$ cat src/rtl/game_phase_sequencer_if.sv
// -----------------------------------------------------------------------------
// game_phase_sequencer_if
//   Bundles the control inputs and the display/symbol-generator outputs of the
//   game phase sequencer.
//
//   Signals:
//     start        single-cycle start/restart request
//     pause        level-sensitive freeze of the phase timers
//     user_count   user's answer, sampled at the end of ANSWER
//     game_count   true symbol count, sampled at the end of ANSWER
//     phase        0=IDLE 1=PRELIM 2=GAME 3=ANSWER 4=POST 5=LOST 6=WON
//     phase_start  one-cycle pulse on entry to a timed phase
//     tick         one-cycle pulse per countdown tick
//     countdown    remaining ticks in the current phase
//     level        current level, 0-based
//     level_chng   one-cycle pulse when the level increments
//     score        |user_count - game_count| latched at the end of ANSWER
//     loss / win   high while in LOST / WON
//
//   Modports:
//     master  the sequencer (consumes controls, drives status)
//     slave   the controlling/observing side
// -----------------------------------------------------------------------------
interface game_phase_sequencer_if #(
  parameter int COUNT_W = 7,
  parameter int CD_W    = 4,
  parameter int LEVEL_W = 5
);
  logic               start;
  logic               pause;
  logic [COUNT_W-1:0] user_count;
  logic [COUNT_W-1:0] game_count;
  logic [2:0]         phase;
  logic               phase_start;
  logic               tick;
  logic [CD_W-1:0]    countdown;
  logic [LEVEL_W-1:0] level;
  logic               level_chng;
  logic [COUNT_W-1:0] score;
  logic               loss;
  logic               win;

  modport master (
    input  start, pause, user_count, game_count,
    output phase, phase_start, tick, countdown, level, level_chng, score,
           loss, win
  );

  modport slave (
    output start, pause, user_count, game_count,
    input  phase, phase_start, tick, countdown, level, level_chng, score,
           loss, win
  );
endinterface

$ cat src/rtl/game_phase_sequencer.sv
// -----------------------------------------------------------------------------
// game_phase_sequencer
//   Level/period controller for the counting game. An internal divider turns
//   Clk100M into countdown ticks; each level runs PRELIM -> GAME -> ANSWER ->
//   POST. At the end of ANSWER the user's count is scored against the true
//   count; a pass advances the level (or wins after the last one), a fail
//   ends the game in LOST. LOST/WON wait for a new start.
//
//   Ports:
//     Clk100M  system clock
//     reset    synchronous, active-high reset (priority over everything)
//     bus      game_phase_sequencer_if.master: start/pause/user_count/
//              game_count in; phase, phase_start, tick, countdown, level,
//              level_chng, score, loss, win out
//
//   Parameters:
//     TICK_DIV   Clk100M cycles per countdown tick (>=2)
//     PRELIM_S, GAME_S, ANSWER_S, POST_S   phase durations in ticks (>=1)
//     NUM_LEVELS number of levels (1..2^LEVEL_W)
//     LEVEL_W, COUNT_W, CD_W   output widths (CD_W holds the largest *_S)
//     TOL        largest score that still counts as a pass
// -----------------------------------------------------------------------------
module game_phase_sequencer #(
  parameter int TICK_DIV   = 100000000,
  parameter int PRELIM_S   = 3,
  parameter int GAME_S     = 10,
  parameter int ANSWER_S   = 5,
  parameter int POST_S     = 2,
  parameter int NUM_LEVELS = 16,
  parameter int LEVEL_W    = 5,
  parameter int COUNT_W    = 7,
  parameter int CD_W       = 4,
  parameter int TOL        = 0
) (
  input  logic                    Clk100M,
  input  logic                    reset,
  game_phase_sequencer_if.master  bus
);

  localparam int DIV_W = (TICK_DIV > 2) ? $clog2(TICK_DIV) : 1;

  localparam logic [DIV_W-1:0]   DIV_LAST   = DIV_W'(TICK_DIV - 1);
  localparam logic [CD_W-1:0]    CD_PRELIM  = CD_W'(PRELIM_S);
  localparam logic [CD_W-1:0]    CD_GAME    = CD_W'(GAME_S);
  localparam logic [CD_W-1:0]    CD_ANSWER  = CD_W'(ANSWER_S);
  localparam logic [CD_W-1:0]    CD_POST    = CD_W'(POST_S);
  localparam logic [CD_W-1:0]    CD_ONE     = CD_W'(1);
  localparam logic [LEVEL_W-1:0] LEVEL_LAST = LEVEL_W'(NUM_LEVELS - 1);
  localparam logic [COUNT_W-1:0] TOL_C      = COUNT_W'(TOL);

  typedef enum logic [2:0] {
    IDLE   = 3'd0,
    PRELIM = 3'd1,
    GAME   = 3'd2,
    ANSWER = 3'd3,
    POST   = 3'd4,
    LOST   = 3'd5,
    WON    = 3'd6
  } phase_t;

  phase_t             state, state_nxt;
  logic [DIV_W-1:0]   div_cnt, div_nxt;
  logic [CD_W-1:0]    cd, cd_nxt;
  logic [LEVEL_W-1:0] level_r, level_nxt;
  logic [COUNT_W-1:0] score_r, score_nxt;
  logic               phase_start_r, phase_start_nxt;
  logic               level_chng_r, level_chng_nxt;

  logic               timed;
  logic               tick_int;
  logic [COUNT_W-1:0] diff;

  // Magnitude of the difference without wrap: subtract the smaller operand
  // from the larger one.
  function automatic logic [COUNT_W-1:0] abs_diff(
    input logic [COUNT_W-1:0] a,
    input logic [COUNT_W-1:0] b
  );
    return (a >= b) ? (a - b) : (b - a);
  endfunction

  // Countdown loaded on entry to each timed phase.
  function automatic logic [CD_W-1:0] dur_of(input phase_t p);
    case (p)
      PRELIM:  return CD_PRELIM;
      GAME:    return CD_GAME;
      ANSWER:  return CD_ANSWER;
      POST:    return CD_POST;
      default: return '0;
    endcase
  endfunction

  assign timed    = (state == PRELIM) || (state == GAME) ||
                    (state == ANSWER) || (state == POST);
  // tick is combinational on pause so a frozen timer never emits a tick.
  assign tick_int = timed && !bus.pause && (div_cnt == DIV_LAST);
  assign diff     = abs_diff(bus.user_count, bus.game_count);

  always_comb begin
    state_nxt       = state;
    div_nxt         = div_cnt;
    cd_nxt          = cd;
    level_nxt       = level_r;
    score_nxt       = score_r;
    phase_start_nxt = 1'b0;
    level_chng_nxt  = 1'b0;

    case (state)
      IDLE: begin
        if (bus.start) begin
          state_nxt       = PRELIM;
          level_nxt       = '0;
          phase_start_nxt = 1'b1;
        end
      end

      LOST, WON: begin
        if (bus.start) begin
          state_nxt       = PRELIM;
          level_nxt       = '0;
          score_nxt       = '0;
          phase_start_nxt = 1'b1;
        end
      end

      PRELIM, GAME, ANSWER, POST: begin
        if (!bus.pause) begin
          if (!tick_int) begin
            div_nxt = div_cnt + 1'b1;
          end else if (cd > CD_ONE) begin
            div_nxt = '0;
            cd_nxt  = cd - 1'b1;
          end else begin
            // Last tick of the phase: pick the successor.
            div_nxt = '0;
            case (state)
              PRELIM: begin
                state_nxt       = GAME;
                phase_start_nxt = 1'b1;
              end
              GAME: begin
                state_nxt       = ANSWER;
                phase_start_nxt = 1'b1;
              end
              ANSWER: begin
                score_nxt = diff;
                if (diff <= TOL_C) begin
                  state_nxt       = POST;
                  phase_start_nxt = 1'b1;
                end else begin
                  state_nxt = LOST;
                  cd_nxt    = '0;
                end
              end
              POST: begin
                if (level_r == LEVEL_LAST) begin
                  state_nxt = WON;
                  cd_nxt    = '0;
                end else begin
                  state_nxt       = PRELIM;
                  level_nxt       = level_r + 1'b1;
                  level_chng_nxt  = 1'b1;
                  phase_start_nxt = 1'b1;
                end
              end
              default: ;
            endcase
          end
        end
      end

      default: begin
        state_nxt = IDLE;
        cd_nxt    = '0;
        div_nxt   = '0;
      end
    endcase

    // Every timed-phase entry restarts the divider and reloads the countdown,
    // so the new phase lasts exactly DUR*TICK_DIV unpaused cycles.
    if (phase_start_nxt) begin
      div_nxt = '0;
      cd_nxt  = dur_of(state_nxt);
    end
  end

  always_ff @(posedge Clk100M) begin
    if (reset) begin
      state         <= IDLE;
      div_cnt       <= '0;
      cd            <= '0;
      level_r       <= '0;
      score_r       <= '0;
      phase_start_r <= 1'b0;
      level_chng_r  <= 1'b0;
    end else begin
      state         <= state_nxt;
      div_cnt       <= div_nxt;
      cd            <= cd_nxt;
      level_r       <= level_nxt;
      score_r       <= score_nxt;
      phase_start_r <= phase_start_nxt;
      level_chng_r  <= level_chng_nxt;
    end
  end

  assign bus.phase       = state;
  assign bus.phase_start = phase_start_r;
  assign bus.tick        = tick_int;
  assign bus.countdown   = cd;
  assign bus.level       = level_r;
  assign bus.level_chng  = level_chng_r;
  assign bus.score       = score_r;
  assign bus.loss        = (state == LOST);
  assign bus.win         = (state == WON);

endmodule

$ cat src/flat_wrapper.sv
// flat-port wrapper written by rule: the top's interface ports become plain ports
module game_phase_sequencer_flat 
#(
  parameter int TICK_DIV   = 100000000,
  parameter int PRELIM_S   = 3,
  parameter int GAME_S     = 10,
  parameter int ANSWER_S   = 5,
  parameter int POST_S     = 2,
  parameter int NUM_LEVELS = 16,
  parameter int LEVEL_W    = 5,
  parameter int COUNT_W    = 7,
  parameter int CD_W       = 4,
  parameter int TOL        = 0
)
  (Clk100M, reset, bus_start, bus_pause, bus_user_count, bus_game_count, bus_phase, bus_phase_start, bus_tick, bus_countdown, bus_level, bus_level_chng, bus_score, bus_loss, bus_win);
  game_phase_sequencer_if #(.COUNT_W(COUNT_W), .CD_W(CD_W), .LEVEL_W(LEVEL_W)) bus_i ();
  input  logic Clk100M;
  input  logic reset;
  input wire logic [$bits(bus_i.start)-1:0] bus_start;
  input wire logic [$bits(bus_i.pause)-1:0] bus_pause;
  input wire logic [$bits(bus_i.user_count)-1:0] bus_user_count;
  input wire logic [$bits(bus_i.game_count)-1:0] bus_game_count;
  output wire logic [$bits(bus_i.phase)-1:0] bus_phase;
  output wire logic [$bits(bus_i.phase_start)-1:0] bus_phase_start;
  output wire logic [$bits(bus_i.tick)-1:0] bus_tick;
  output wire logic [$bits(bus_i.countdown)-1:0] bus_countdown;
  output wire logic [$bits(bus_i.level)-1:0] bus_level;
  output wire logic [$bits(bus_i.level_chng)-1:0] bus_level_chng;
  output wire logic [$bits(bus_i.score)-1:0] bus_score;
  output wire logic [$bits(bus_i.loss)-1:0] bus_loss;
  output wire logic [$bits(bus_i.win)-1:0] bus_win;
  assign bus_i.start = bus_start;
  assign bus_i.pause = bus_pause;
  assign bus_i.user_count = bus_user_count;
  assign bus_i.game_count = bus_game_count;
  assign bus_phase = bus_i.phase;
  assign bus_phase_start = bus_i.phase_start;
  assign bus_tick = bus_i.tick;
  assign bus_countdown = bus_i.countdown;
  assign bus_level = bus_i.level;
  assign bus_level_chng = bus_i.level_chng;
  assign bus_score = bus_i.score;
  assign bus_loss = bus_i.loss;
  assign bus_win = bus_i.win;
  game_phase_sequencer #(.TICK_DIV(TICK_DIV), .PRELIM_S(PRELIM_S), .GAME_S(GAME_S), .ANSWER_S(ANSWER_S), .POST_S(POST_S), .NUM_LEVELS(NUM_LEVELS), .LEVEL_W(LEVEL_W), .COUNT_W(COUNT_W), .CD_W(CD_W), .TOL(TOL)) u_core (.Clk100M(Clk100M), .reset(reset), .bus(bus_i));
endmodule
$ cat config.mk
export PLATFORM = asap7
export DESIGN_NAME = game_phase_sequencer_flat
export DESIGN_NICKNAME = d
export VERILOG_FILES = /design/src/rtl/game_phase_sequencer_if.sv /design/src/rtl/game_phase_sequencer.sv /design/src/flat_wrapper.sv
export SDC_FILE = /design/constraint.sdc
export NUM_CORES = 1
export LEC_CHECK = 0
export CAP_MARGIN = 10
export CORE_ASPECT_RATIO = 1.5
export CORE_MARGIN = 1
export CORE_UTILIZATION = 25
export CORNER = TC
export CTS_CLUSTER_DIAMETER = 30
export CTS_CLUSTER_SIZE = 16
export DETAILED_ROUTE_END_ITERATION = 8
export DONT_BUFFER_PORTS = 1
export PLACE_DENSITY_LB_ADDON = 0.2
export SETUP_SLACK_MARGIN = 30.0
export SLEW_MARGIN = 0
export SYNTH_ARGS = -nofsm -noshare
export SYNTH_HDL_FRONTEND = slang
export SYNTH_SLANG_ARGS = --single-unit
$ cat constraint.sdc
# times in ps, capacitances in fF
create_clock -name Clk100M -period 757 [get_ports Clk100M]
set_input_delay 37.85 -clock Clk100M [delete_from_list [all_inputs] [get_ports Clk100M]]
set_output_delay 37.85 -clock Clk100M [all_outputs]
set_load 0.5 [all_outputs]
Word-level counts from Yosys, hierarchy flattened
Cells that the tools add are included.

operators by class
  bitwise logic cells = 4
  add/sub/neg operators = 5
  reductions and logical operators = 19
  eq/ne operators = 26
  muxes and demuxes = 42
  magnitude comparators = 3

operator list
  kind                   count
  $mux 27                2
  $pmux 27 s2            1
  $mux 7                 6
  $mux 5                 6
  $add 27x1->27 const B  1
  $eq 27x27->1 const B   1
  $mux 4                 6
  $pmux 4 s2             2
  $pmux 4 s4             1
  $mux 3                 5
  $pmux 7 s2             1
  $sub 7x7->7            2
  $eq 3x2->1 const B     4
  $eq 3x3->1 const B     4
  $pmux 3 s4             1
  $reduce_and 6->1       2
  $ne 2x1->1 const B     5
  $ne 5x4->1 const B     2
  $pmux 5 s2             1
  $ne 2x2->1 const B     4
  $ge 7x7->1             1
  $le 7x1->1 const B     1
  $mux 1                 7
  $reduce_and 7->1       1
  other kinds (22)       32

storage, ports and cells
  word-level logic and storage cells = 106
  bits of input ports = 18
  register bits = 48
  output and inout bits = 24

Longest topological paths before layout
Gate-level depths: netlist of run 1.

  depth in word-level cells = 12
  depth in mapped cells = 11
  mapped depth without buffers = 9

Worst setup path before layout of run 1
No wires, ideal clock.

  kind = flip-flop to flip-flop
  start point = register u_core.div_cnt[1]
  end point = register u_core.div_cnt[26]
  stages on the path, launching flop included = 9
  path buffers = 0
  period minus slack after synthesis = 406.0 ps
  data arrival time = 391.1 ps
  slack = 351.0 ps
  required time = 742.1 ps
  library setup time = 14.9 ps
  path through = DFFHQNx1 OR3x2 OR2x2 OR5x1 OR5x1 OR4x2 OR4x1 XOR2x2 AND2x4

on the way
  longest elaborated chain between the ends = 6
  elaborated cells on any way between the ends = 10
  those cells by class = 1 x add/sub; 1 x eq/ne; 6 x mux; 2 x reduce/logical

RTL lines
  what                                                   line                         text
  from (decl)                                            game_phase_sequencer.sv:62   logic [DIV_W-1:0] div_cnt, div_nxt;
  from (signal assigned)                                 game_phase_sequencer.sv:198  div_cnt <= div_nxt;
  branches (longest 6 deep; another with $add 27x1->27)  n/a

Parallel ways; which one is timed is not known. The select of a mux whose other input is x is not followed.
A chain may end at the register's enable or synchronous reset.

Final worst setup path of run 1
  start point = register u_core.state[2] (netlist: u_core.bus.phase[2])
  end point = register u_core.div_cnt[17]

on the way
  longest elaborated chain between the ends = 10
  elaborated cells on any way between the ends = 27
  those cells by class = 7 x eq/ne; 8 x mux; 1 x bitwise; 11 x reduce/logical

RTL lines
  what                                      line                         text
  from (decl)                               game_phase_sequencer.sv:61   phase_t state, state_nxt;
  from (signal assigned)                    game_phase_sequencer.sv:197  state <= state_nxt;
  $eq 3x1->1 or $eq 3x2->1 (tied branches)  game_phase_sequencer.sv:93   assign timed = (state == PRELIM) || (state == GAME) ||
  $logic_or 1x1->1 (2 in series)            game_phase_sequencer.sv:93
  $logic_or 1x1->1 (*)                      game_phase_sequencer.sv:94   (state == ANSWER) || (state == POST);
  $logic_and 1x1->1 (*) (2 in series)       game_phase_sequencer.sv:96   assign tick_int = timed && !bus.pause && (div_cnt == DIV_LAST);
  net bus_tick                              flat_wrapper.sv:25           output wire logic [$bits(bus_i.tick)-1:0] bus_tick;
  $mux 1                                    game_phase_sequencer.sv:128  if (!tick_int) begin
  $mux 1                                    game_phase_sequencer.sv:127  if (!bus.pause) begin
  $pmux 1 s2                                game_phase_sequencer.sv:108  case (state)
  $reduce_or 2->1 (no source line)          n/a

Mark *: on every way through the listed nets, which the timed path passes. The rest lies on a longest branch. The select of a mux whose other input is x is not followed.

==> results of run 1 <==
what timing repair did:
action                                 4_1_cts  5_1_grt
hold buffers                                 4        0
endpoints found under the hold margin        6        0
gates resized for setup                      0        0
critical path, stage by stage, from the launching register on:
cell,delay [ps]
DFFHQNx1,91
INVx1,68
XNOR2x2,62
OR5x1,53
INVx2,17
NAND2x1,20
OAI22x1,34
NOR2x1,55
AND2x2,52
OA211x2,44
synth_stat cells (all sizes together), types with 3 or more instances:
cell	n
AND2	25
AND3	35
AND4	9
AO21	15
AO221	5
AO31	7
AO32	3
AOI21	5
AOI211	4
BUF	13
DFFHQN	48
INV	52
NAND2	29
NOR2	18
OA21	24
OA211	7
OAI21	17
OAI22	3
OR2	4
OR3	25
OR4	7
OR5	8
XNOR2	14
XOR2	10
flip-flops by register name, indices dropped and copies added, names as in the netlist:
| register | count |
|---|---|
| u_core.div_cnt | 27 |
| u_core.bus.score | 7 |
| u_core.bus.level | 5 |
| u_core.bus.countdown | 4 |
| u_core.bus.phase | 3 |
| u_core.bus.level_chng | 1 |
| u_core.bus.phase_start | 1 |
cell usage in the layout (no fill, tap or decap), types with 5 or more instances in the layout:
| master | count |
|---|---|
| AND3x1 | 34 |
| BUFx4 | 5 |
| AO221x1 | 5 |
| AO21x1 | 15 |
| OA21x2 | 24 |
| XOR2x2 | 10 |
| DFFHQNx1 | 48 |
| OAI21x1 | 17 |
| OR3x1 | 24 |
| AND4x1 | 9 |
| AND2x2 | 24 |
| NOR2x1 | 18 |
| XNOR2x2 | 14 |
| OR5x1 | 8 |
| OR4x1 | 6 |
| AO31x2 | 7 |
| OA211x2 | 7 |
| AOI21x1 | 5 |
| NAND2x1 | 29 |
| INVx1 | 49 |
logic make-up (layout without fill, tap and decap cells):
kind of cell | Yosys count | in the layout | synth area share
AOI/OAI and AO/OA | 95 | 95 | 0.246
xor gates and xnor gates | 24 | 24 | 0.0798
adders and majority gates | 2 | 2 | 0.00544
buffers and inverters | 65 | 64 | 0.0683
DFF | 48 | 48 | 0.290
and+or+nand+nor | 163 | 163 | 0.310
area by class of cell:
cell class                 instances  area share
timing repair buffer               4     0.00554
inverter                          52      0.0440
tap                              124      0.0687
multi-input combinational        284       0.587
sequential                        48       0.266
clock buffer                       8      0.0285
final timing paths:
check	from	to	slack, ps	cells past startpoint
max	u_core.bus.phase[2]$_SDFF_PP0_	u_core.div_cnt[17]$_SDFFE_PP0P_	253	9
min	bus_user_count[6]	u_core.bus.score[6]$_SDFFE_PP0P_	1	4
max reg2reg	u_core.bus.phase[2]$_SDFF_PP0_	u_core.div_cnt[17]$_SDFFE_PP0P_	253	9
min reg2reg	u_core.bus.score[2]$_SDFFE_PP0P_	u_core.bus.score[2]$_SDFFE_PP0P_	51	1
power by group:
part | internal [mW] | switching, mW
clock network | 0.0406 | 0.0263
logic | 0.0150 | 0.0165
registers | 0.0757 | 0.00180
layer usage:
layer  vias to the layer above  GRT usage  part of all wire
M7                           -          0                 0
M6                           0          0                 0
M5                           0     0.0200             0.047
M4                          37     0.0163             0.062
M3                         138      0.130              0.58
M2                        1832     0.0868              0.31
M1                        1383          -                 -
==> impl_metrics.yaml, run 1 <==
placed_design:
  dpl_worst_slack_ps: 255
  place_hpwl_um: 902
  io_buffers: 0
  place_inst: 508
  gp_congestion: 0.538
  placed_area_sq_um: 50.9
clock_network:
  cts_tree: "done"
  cts_sinks: 48
  numCtsBuffers: 5
  cts_root_buf: "BUFx4"
  post-cts-setup-buffers: 0
  clock_path_buffers: 2
  path_clk_slew_ps: 34
  insertion_delay_ps: 62
  htree_levels: 2
final_layout:
  final_cell_count_no_fill: 520
  area_growth_pct: 9.19
  multi_input_area_sq_um: 30.9
  nFillCells: 871
  seq_area_sq_um: 14.0
  design_area_sq_um: 52.7
  post-route-util: 0.279
  antenna_cells: 0
  nNetsFinal: 413
  drive_gt1_frac: 0.288
timing:
  rsz0062_at_grt: "no"
  setup_viol: 0
  fin_tns_setup_ps: 0
  fin_skew_ps: 6.84
  tightest_slew_ps: 121
  fin_ws_ps: 253
  maxSlewHeadroom: 0.623
  hold_violations: 0
  maxSlewViolCount: 0
  period_minus_slack_ps: 504
  fin_hold_ws_ps: 1.23
  maxClockFrequency_mhz: 1980
  finalCritPeriodShare: 0.666
routing:
  vias: 3390
  viasPerCell: 6.52
  wl_m3_um: 636
  route.detailed.drc: 0
  drt-total-wl_um: 1100
  m4RoutedLength_um: 68
  ant_nets: 0
  drtIter0Drc: 55
  wl_m2_um: 341
  first_pass_iters: 3
  wl_per_cell_um: 2.11
synthesis:
  synth-seq-cells: 48
  synth_nets: 415
  synth_top_area_frac: 0.290
  ys_seq_area_frac: 0.290
  yosysTopAreaCell: "DFFHQNx1"
  ys_types: 38
  ys_top_cells_by_area: "DFFHQNx1 29%, AND3x1 6.2%, NAND2x1 5.3%"
  netlist_area_sq_um: 48.2
  yosysWarnings: 1
  avgSynthCellArea_sq_um: 0.121
  syn-instance-count: 397
  ys.flop_type: "DFFHQNx1"
  postSynth.asyncResetShare: 0
critical_path:
  worstPathRequired_ps: 814
  startpoint_type: "flop"
  cp.arrival_ps: 561
  crit_path_max_fanout: 13
  critical_path_class: "reg -> reg"
  cp-end-kind: "flop"
global_routing:
  grt_pass1_vias: 3238
  grt_max_degree: 17
  grt_pass1_wl_um: 1690
  track_usage: 0.0528
  grt_overflow_total: 0
hold_path:
  hold_class: "in -> reg"
floorplan:
  ioPinCount: 42
  die_y_um: 19.0
  fp-row-count: 62
  start_util: 0.255
  die_w_um: 13.3
  die_area_sq_um: 254
  core_sq_um: 189
status:
  outcome: "finished, final reports clean"
run:
  maxCapViolCount: 0
pwr:
  p_leak_nw: 43.7
  power_density_mw_per_mm2: 3340
  p_total_uw: 176
  ir_drop_uv: 1570
No activity file was read; power rests on OpenSTA's default activity.
==> run 2: changes to the inputs <==
--- a/config.mk
+++ b/config.mk
@@ -5,6 +5,7 @@
 export SDC_FILE = /design/constraint.sdc
 export NUM_CORES = 1
 export LEC_CHECK = 0
+export ABC_AREA = 1
 export CAP_MARGIN = 10
 export CORE_ASPECT_RATIO = 1.5
 export CORE_MARGIN = 1
==> constraint.sdc (replaced) <==
# times in ps, capacitances in fF
create_clock -name Clk100M -period 505 [get_ports Clk100M]
set_input_delay 25.25 -clock Clk100M [delete_from_list [all_inputs] [get_ports Clk100M]]
set_output_delay 25.25 -clock Clk100M [all_outputs]
set_load 0.5 [all_outputs]
==> impl_metrics.yaml, run 2 <==
status:
  outcome: "finished, final reports clean"
synthesis:
  synth_simple_gate_area_frac: 0.407
  ys_seq_area_frac: 0.256
  synth_comb_area_leader: "simple AND/OR/NAND/NOR gates"
  synth_commonest_cells: "79 x INVx1, 70 x NAND2x1, 61 x NOR2x1, 48 x DFFHQNx1, 27 x AO21x1"
  synth_compound_area_frac: 0.183
  syn-instance-count: 480
  ys_types: 40
  yosysTopAreaCell: "DFFHQNx1"
  yosysWarnings: 1
  synth_nets: 498
  avgSynthCellArea_sq_um: 0.114
  synth_xor_area_frac: 0.0616
  ys.flop_type: "DFFHQNx1"
  netlist_area_sq_um: 54.7
  synthAdderAreaFrac: 0.00240
  synth_top_area_frac: 0.256
  synth-seq-cells: 48
  yosysMostFrequentCell: "INVx1"
  postSynth.asyncResetShare: 0
  ys_top_cells_by_area: "DFFHQNx1 26%, NAND2x1 11%, NOR2x1 9.8%"
final_layout:
  drive_gt1_frac: 0.213
  nNetsFinal: 501
  antenna_cells: 0
  nFillCells: 1042
  largest_reg_flops: 27
  area_growth_pct: 7.17
  final_cell_mix: "79 x INVx1, 70 x NAND2x1, 61 x NOR2x1"
  layout_commonest_cell: "INVx1"
  design_area_sq_um: 58.6
  regMostFlops: "u_core.div_cnt"
  post-route-util: 0.273
global_routing:
  grt_pass1_vias: 3457
  grt_overflow_total: 0
  grt_max_degree: 15
  track_usage: 0.0494
  grt_pass1_wl_um: 1760
pwr:
  power_density_mw_per_mm2: 4100
  ir_drop_uv: 1020
  p_leak_nw: 47.0
critical_path:
  cp-end-kind: "flop"
  crit_path_max_fanout: 12
  cp.arrival_ps: 467
  worstPathRequired_ps: 551
  critical_path_class: "reg -> reg"
  startpoint_type: "flop"
  reg2regPathDepth: 11
timing:
  tightest_slew_ps: 121
  rsz0062_at_grt: "no"
  maxClockFrequency_mhz: 2370
  maxSlewHeadroom: 0.623
  maxSlewViolCount: 0
  fin_skew_ps: 5.00
  period_minus_slack_ps: 421
  finalCritPeriodShare: 0.834
  setup_viol: 0
  fin_ws_ps: 83.8
  fin_hold_ws_ps: 3.82
  fin_tns_setup_ps: 0
  hold_violations: 0
floorplan:
  die_y_um: 20.1
  ioPinCount: 42
  die_area_sq_um: 283
  start_util: 0.255
  die_w_um: 14.1
  core_sq_um: 215
  fp-row-count: 66
routing:
  drtIter0Drc: 43
  route.detailed.drc: 0
  first_pass_iters: 3
  vias: 3562
  viasPerCell: 5.79
  ant_nets: 0
  drt-total-wl_um: 1120
  wl_per_cell_um: 1.82
placed_design:
  gp_congestion: 0.526
  dpl_worst_slack_ps: 88.0
  place_hpwl_um: 950
  io_buffers: 0
  placed_area_sq_um: 57.7
hold_path:
  hold_path_depth: 4
  hold_class: "in -> reg"
clock_network:
  path_clk_slew_ps: 29
  numCtsBuffers: 5
  post-cts-setup-buffers: 0
  clock_path_buffers: 2
  cts_root_buf: "BUFx4"
  cts_sinks: 48
  cts_hold_buf: 4
  cts_resized: 0
  htree_levels: 2
  cts_tree: "done"
  insertion_delay_ps: 59
run:
  maxCapViolCount: 0
run 2: cells by family (layout without fill, tap and decap cells):
family	after synthesis	in the layout
xor+xnor	21	21
fa+ha+maj	1	1
simple gates	224	224
compound gates	93	93
buf+inv	93	96
flops	48	48
run 2: power by group:
part | switching, mW | internal (mW) | leakage [nW] | total [mW]
Clock | 0.0380 | 0.0198 | 0.750 | 0.0578
Combinational | 0.0391 | 0.0268 | 35.7 | 0.0659
Sequential | 0.00225 | 0.114 | 10.5 | 0.117
Total | 0.0793 | 0.161 | 47.0 | 0.240
run 2: metrics by stage:
step	std cells	power (mW)
after detailed placement	604	0.187
after CTS	615	0.243
final	615	0.240
after global placement	604	0.186
after floorplan	480	0.182
after global routing	615	0.249
run 2: final timing paths:
kind	startpoint	endpoint	slack [ps]
worst max-delay path	u_core.bus.phase[2]$_SDFF_PP0_	u_core.div_cnt[3]$_SDFFE_PP0P_	84
worst min-delay path	bus_start	u_core.bus.phase_start$_SDFF_PP0_	4
worst max register to register	u_core.bus.phase[2]$_SDFF_PP0_	u_core.div_cnt[3]$_SDFFE_PP0P_	84
worst min register to register	u_core.bus.level[3]$_SDFFE_PP0P_	u_core.bus.level[3]$_SDFFE_PP0P_	58
run 2: routing by layer:
layer,GRT usage,vias to the layer above,wire length [um]
M1,-,1519,-
M6,0,0,0
M2,0.0890,1913,381
M4,0.0147,22,67
M5,0.0126,0,27
M7,0,-,0
M3,0.119,108,643
run 2: cell type report:
type	count	area, sq um	area share
timing repair buffer	4	0.292	0.00497
multi-input combinational	339	35.8	0.610
sequential	48	14.0	0.239
clock buffer	5	0.510	0.00870
clock inverter	2	0.146	0.00249
tap	132	3.85	0.0656
inverter	85	4.07	0.0694
run 2: critical path, cell delays in order, from the launching register on:
cell and delay [ps]:
DFFHQNx1 102, NAND3x2 52, NAND2x1 20, NOR2x2 37
INVx8 19, NAND2x2 18, AND2x4 33, INVx2 21
OR2x2 31, OR3x1 35, AOI21x1 14, AND2x2 21
==> run 3: changes to the inputs <==
==> constraint.sdc (replaced) <==
# times in ps, capacitances in fF
create_clock -name Clk100M -period 360 [get_ports Clk100M]
set_input_delay 18 -clock Clk100M [delete_from_list [all_inputs] [get_ports Clk100M]]
set_output_delay 18 -clock Clk100M [all_outputs]
set_load 0.5 [all_outputs]
==> impl_metrics.yaml, run 3 (synthesis gave the netlist of run 2 again) <==
status:
  outcome: "finished, final reports clean"
placed_design:
  dpl_worst_slack_ps: -1.11
  gp_congestion: 0.541
  place_hpwl_um: 1030
  place_inst: 630
  io_buffers: 0
clock_network:
  cts_root_buf: "BUFx4"
  htree_levels: 2
  numCtsBuffers: 5
  cts_sinks: 48
  insertion_delay_ps: 60
  path_clk_slew_ps: 29
  clock_path_buffers: 2
  cts_tree: "done"
routing:
  wl_m2_um: 409
  viasPerCell: 5.69
  route.detailed.drc: 0
  drtIter0Drc: 39
  wl_m3_um: 720
  wl_per_cell_um: 1.86
  m4RoutedLength_um: 90
  drt-total-wl_um: 1260
  vias: 3841
  ant_nets: 0
  first_pass_iters: 3
floorplan:
  ioPinCount: 42
  start_util: 0.255
  die_area_sq_um: 283
  core_sq_um: 215
  die_w_um: 14.1
  fp-row-count: 66
  die_y_um: 20.1
run:
  maxCapViolCount: 0
critical_path:
  slowest_delay_ps: 61
  critical_path_class: "reg -> reg"
  startpoint_type: "flop"
  cp_common_cell: "NAND2x2"
  critPathTopFamily: "simple AND/OR/NAND/NOR gates"
  crit_chain: "BUFx6f, INVx6, NAND2x2, AOI21x1, NOR2x2, INVx8, NAND2x2, AND2x4, BUFx6f, NAND2x2, NOR2x1, AND2x2, AO21x1, AOI21x1"
  slowest_stage: "DFFHQNx1"
  cp-end-kind: "flop"
  cp.arrival_ps: 388
  worstPathRequired_ps: 408
  crit_path_max_fanout: 5
  critPathBufInv: 4
timing:
  maxSlewViolCount: 0
  fin_skew_ps: 4.32
  period_minus_slack_ps: 340
  fin_tns_setup_ps: 0
  maxClockFrequency_mhz: 2940
  maxSlewHeadroom: 0.731
  hold_violations: 0
  fin_ws_ps: 19.9
  finalCritPeriodShare: 0.945
  tightest_slew_ps: 86.0
  rsz0062_at_grt: "yes"
  setup_viol: 0
final_layout:
  regMostFlops: "u_core.div_cnt"
  largest_reg_flops: 27
  post-route-util: 0.308
  area_growth_pct: 20.9
  layout_commonest_cell: "INVx1"
  nFillCells: 1054
  drive_gt1_frac: 0.331
  antenna_cells: 0
  final_cell_mix: "75 x INVx1, 63 x NAND2x1, 57 x NOR2x1"
  final_cell_count_no_fill: 675
  nNetsFinal: 560
pwr:
  power_density_mw_per_mm2: 6380
  ir_drop_uv: 1940
  p_total_uw: 422
  p_leak_nw: 60.6
global_routing:
  grt_pass1_vias: 3860
  track_usage: 0.0551
  grt_pass1_wl_um: 1940
  grt_overflow_total: 0
  grt_max_degree: 16
hold_path:
  hold_class: "in -> reg"
[run 3: final timing paths]
check,from,to,slack (ps),cells past startpoint
hold / removal,bus_user_count[0],u_core.bus.score[0]$_SDFFE_PP0P_,3,3
hold reg to reg,u_core.bus.level[4]$_SDFFE_PP0P_,u_core.bus.level[4]$_SDFFE_PP0P_,58,1
setup / recovery,u_core.bus.phase[1]$_SDFF_PP0_,u_core.div_cnt[19]$_SDFFE_PP0P_,20,14
setup reg to reg,u_core.bus.phase[1]$_SDFF_PP0_,u_core.div_cnt[19]$_SDFFE_PP0P_,20,14
[run 3: routing by layer]
layer	part of all wire	global-route usage
M7	0	0
M6	0	0
M5	0.028	0.0152
M4	0.072	0.0228
M3	0.57	0.132
M2	0.33	0.0931
[run 3: area by class of cell]
type	instances	area (sq um)	area share
sequential	48	14.0	0.212
inverter	85	4.17	0.0630
clock buffer	8	1.50	0.0227
multi-input combinational	340	36.7	0.555
tap	132	3.85	0.0582
timing repair buffer	61	5.85	0.0884
timing repair inverter	1	0.0583	0.000882
[run 3: what timing repair did]
item,CTS,global route
hold endpoints to repair,22,0
cloned,2,0
setup buffers,18,12
setup endpoints to repair,36,38
gates resized for setup,11,8
pin swaps,13,17
hold buffers,5,0
[run 3: where the power goes]
| group | total, mW | internal [mW] | switching (mW) |
|---|---|---|---|
| Sequential | 0.163 | 0.160 | 0.00260 |
| Clock | 0.143 | 0.0854 | 0.0572 |
| Combinational | 0.116 | 0.0532 | 0.0629 |
| Total | 0.422 | 0.299 | 0.123 |
[run 3: metrics by stage]
step           hold WS, ps  cell area (sq um)
2_1_floorplan         41.8               55.1
3_3_place_gp          18.3               60.3
3_5_place_dp          19.2               60.3
4_1_cts               1.00               64.6
5_1_grt               1.18               66.1
6_report              3.25               66.1
[run 3: worst reg2reg max path, delay by kind of cell, from the launching register on]
| family | cells | stage delay [ps] |
|---|---|---|
| AND/OR/NAND/NOR | 7 | 137 |
| buffers and inverters | 4 | 72 |
| flip-flops | 1 | 61 |
| AO/OA/AOI/OAI | 3 | 58 |
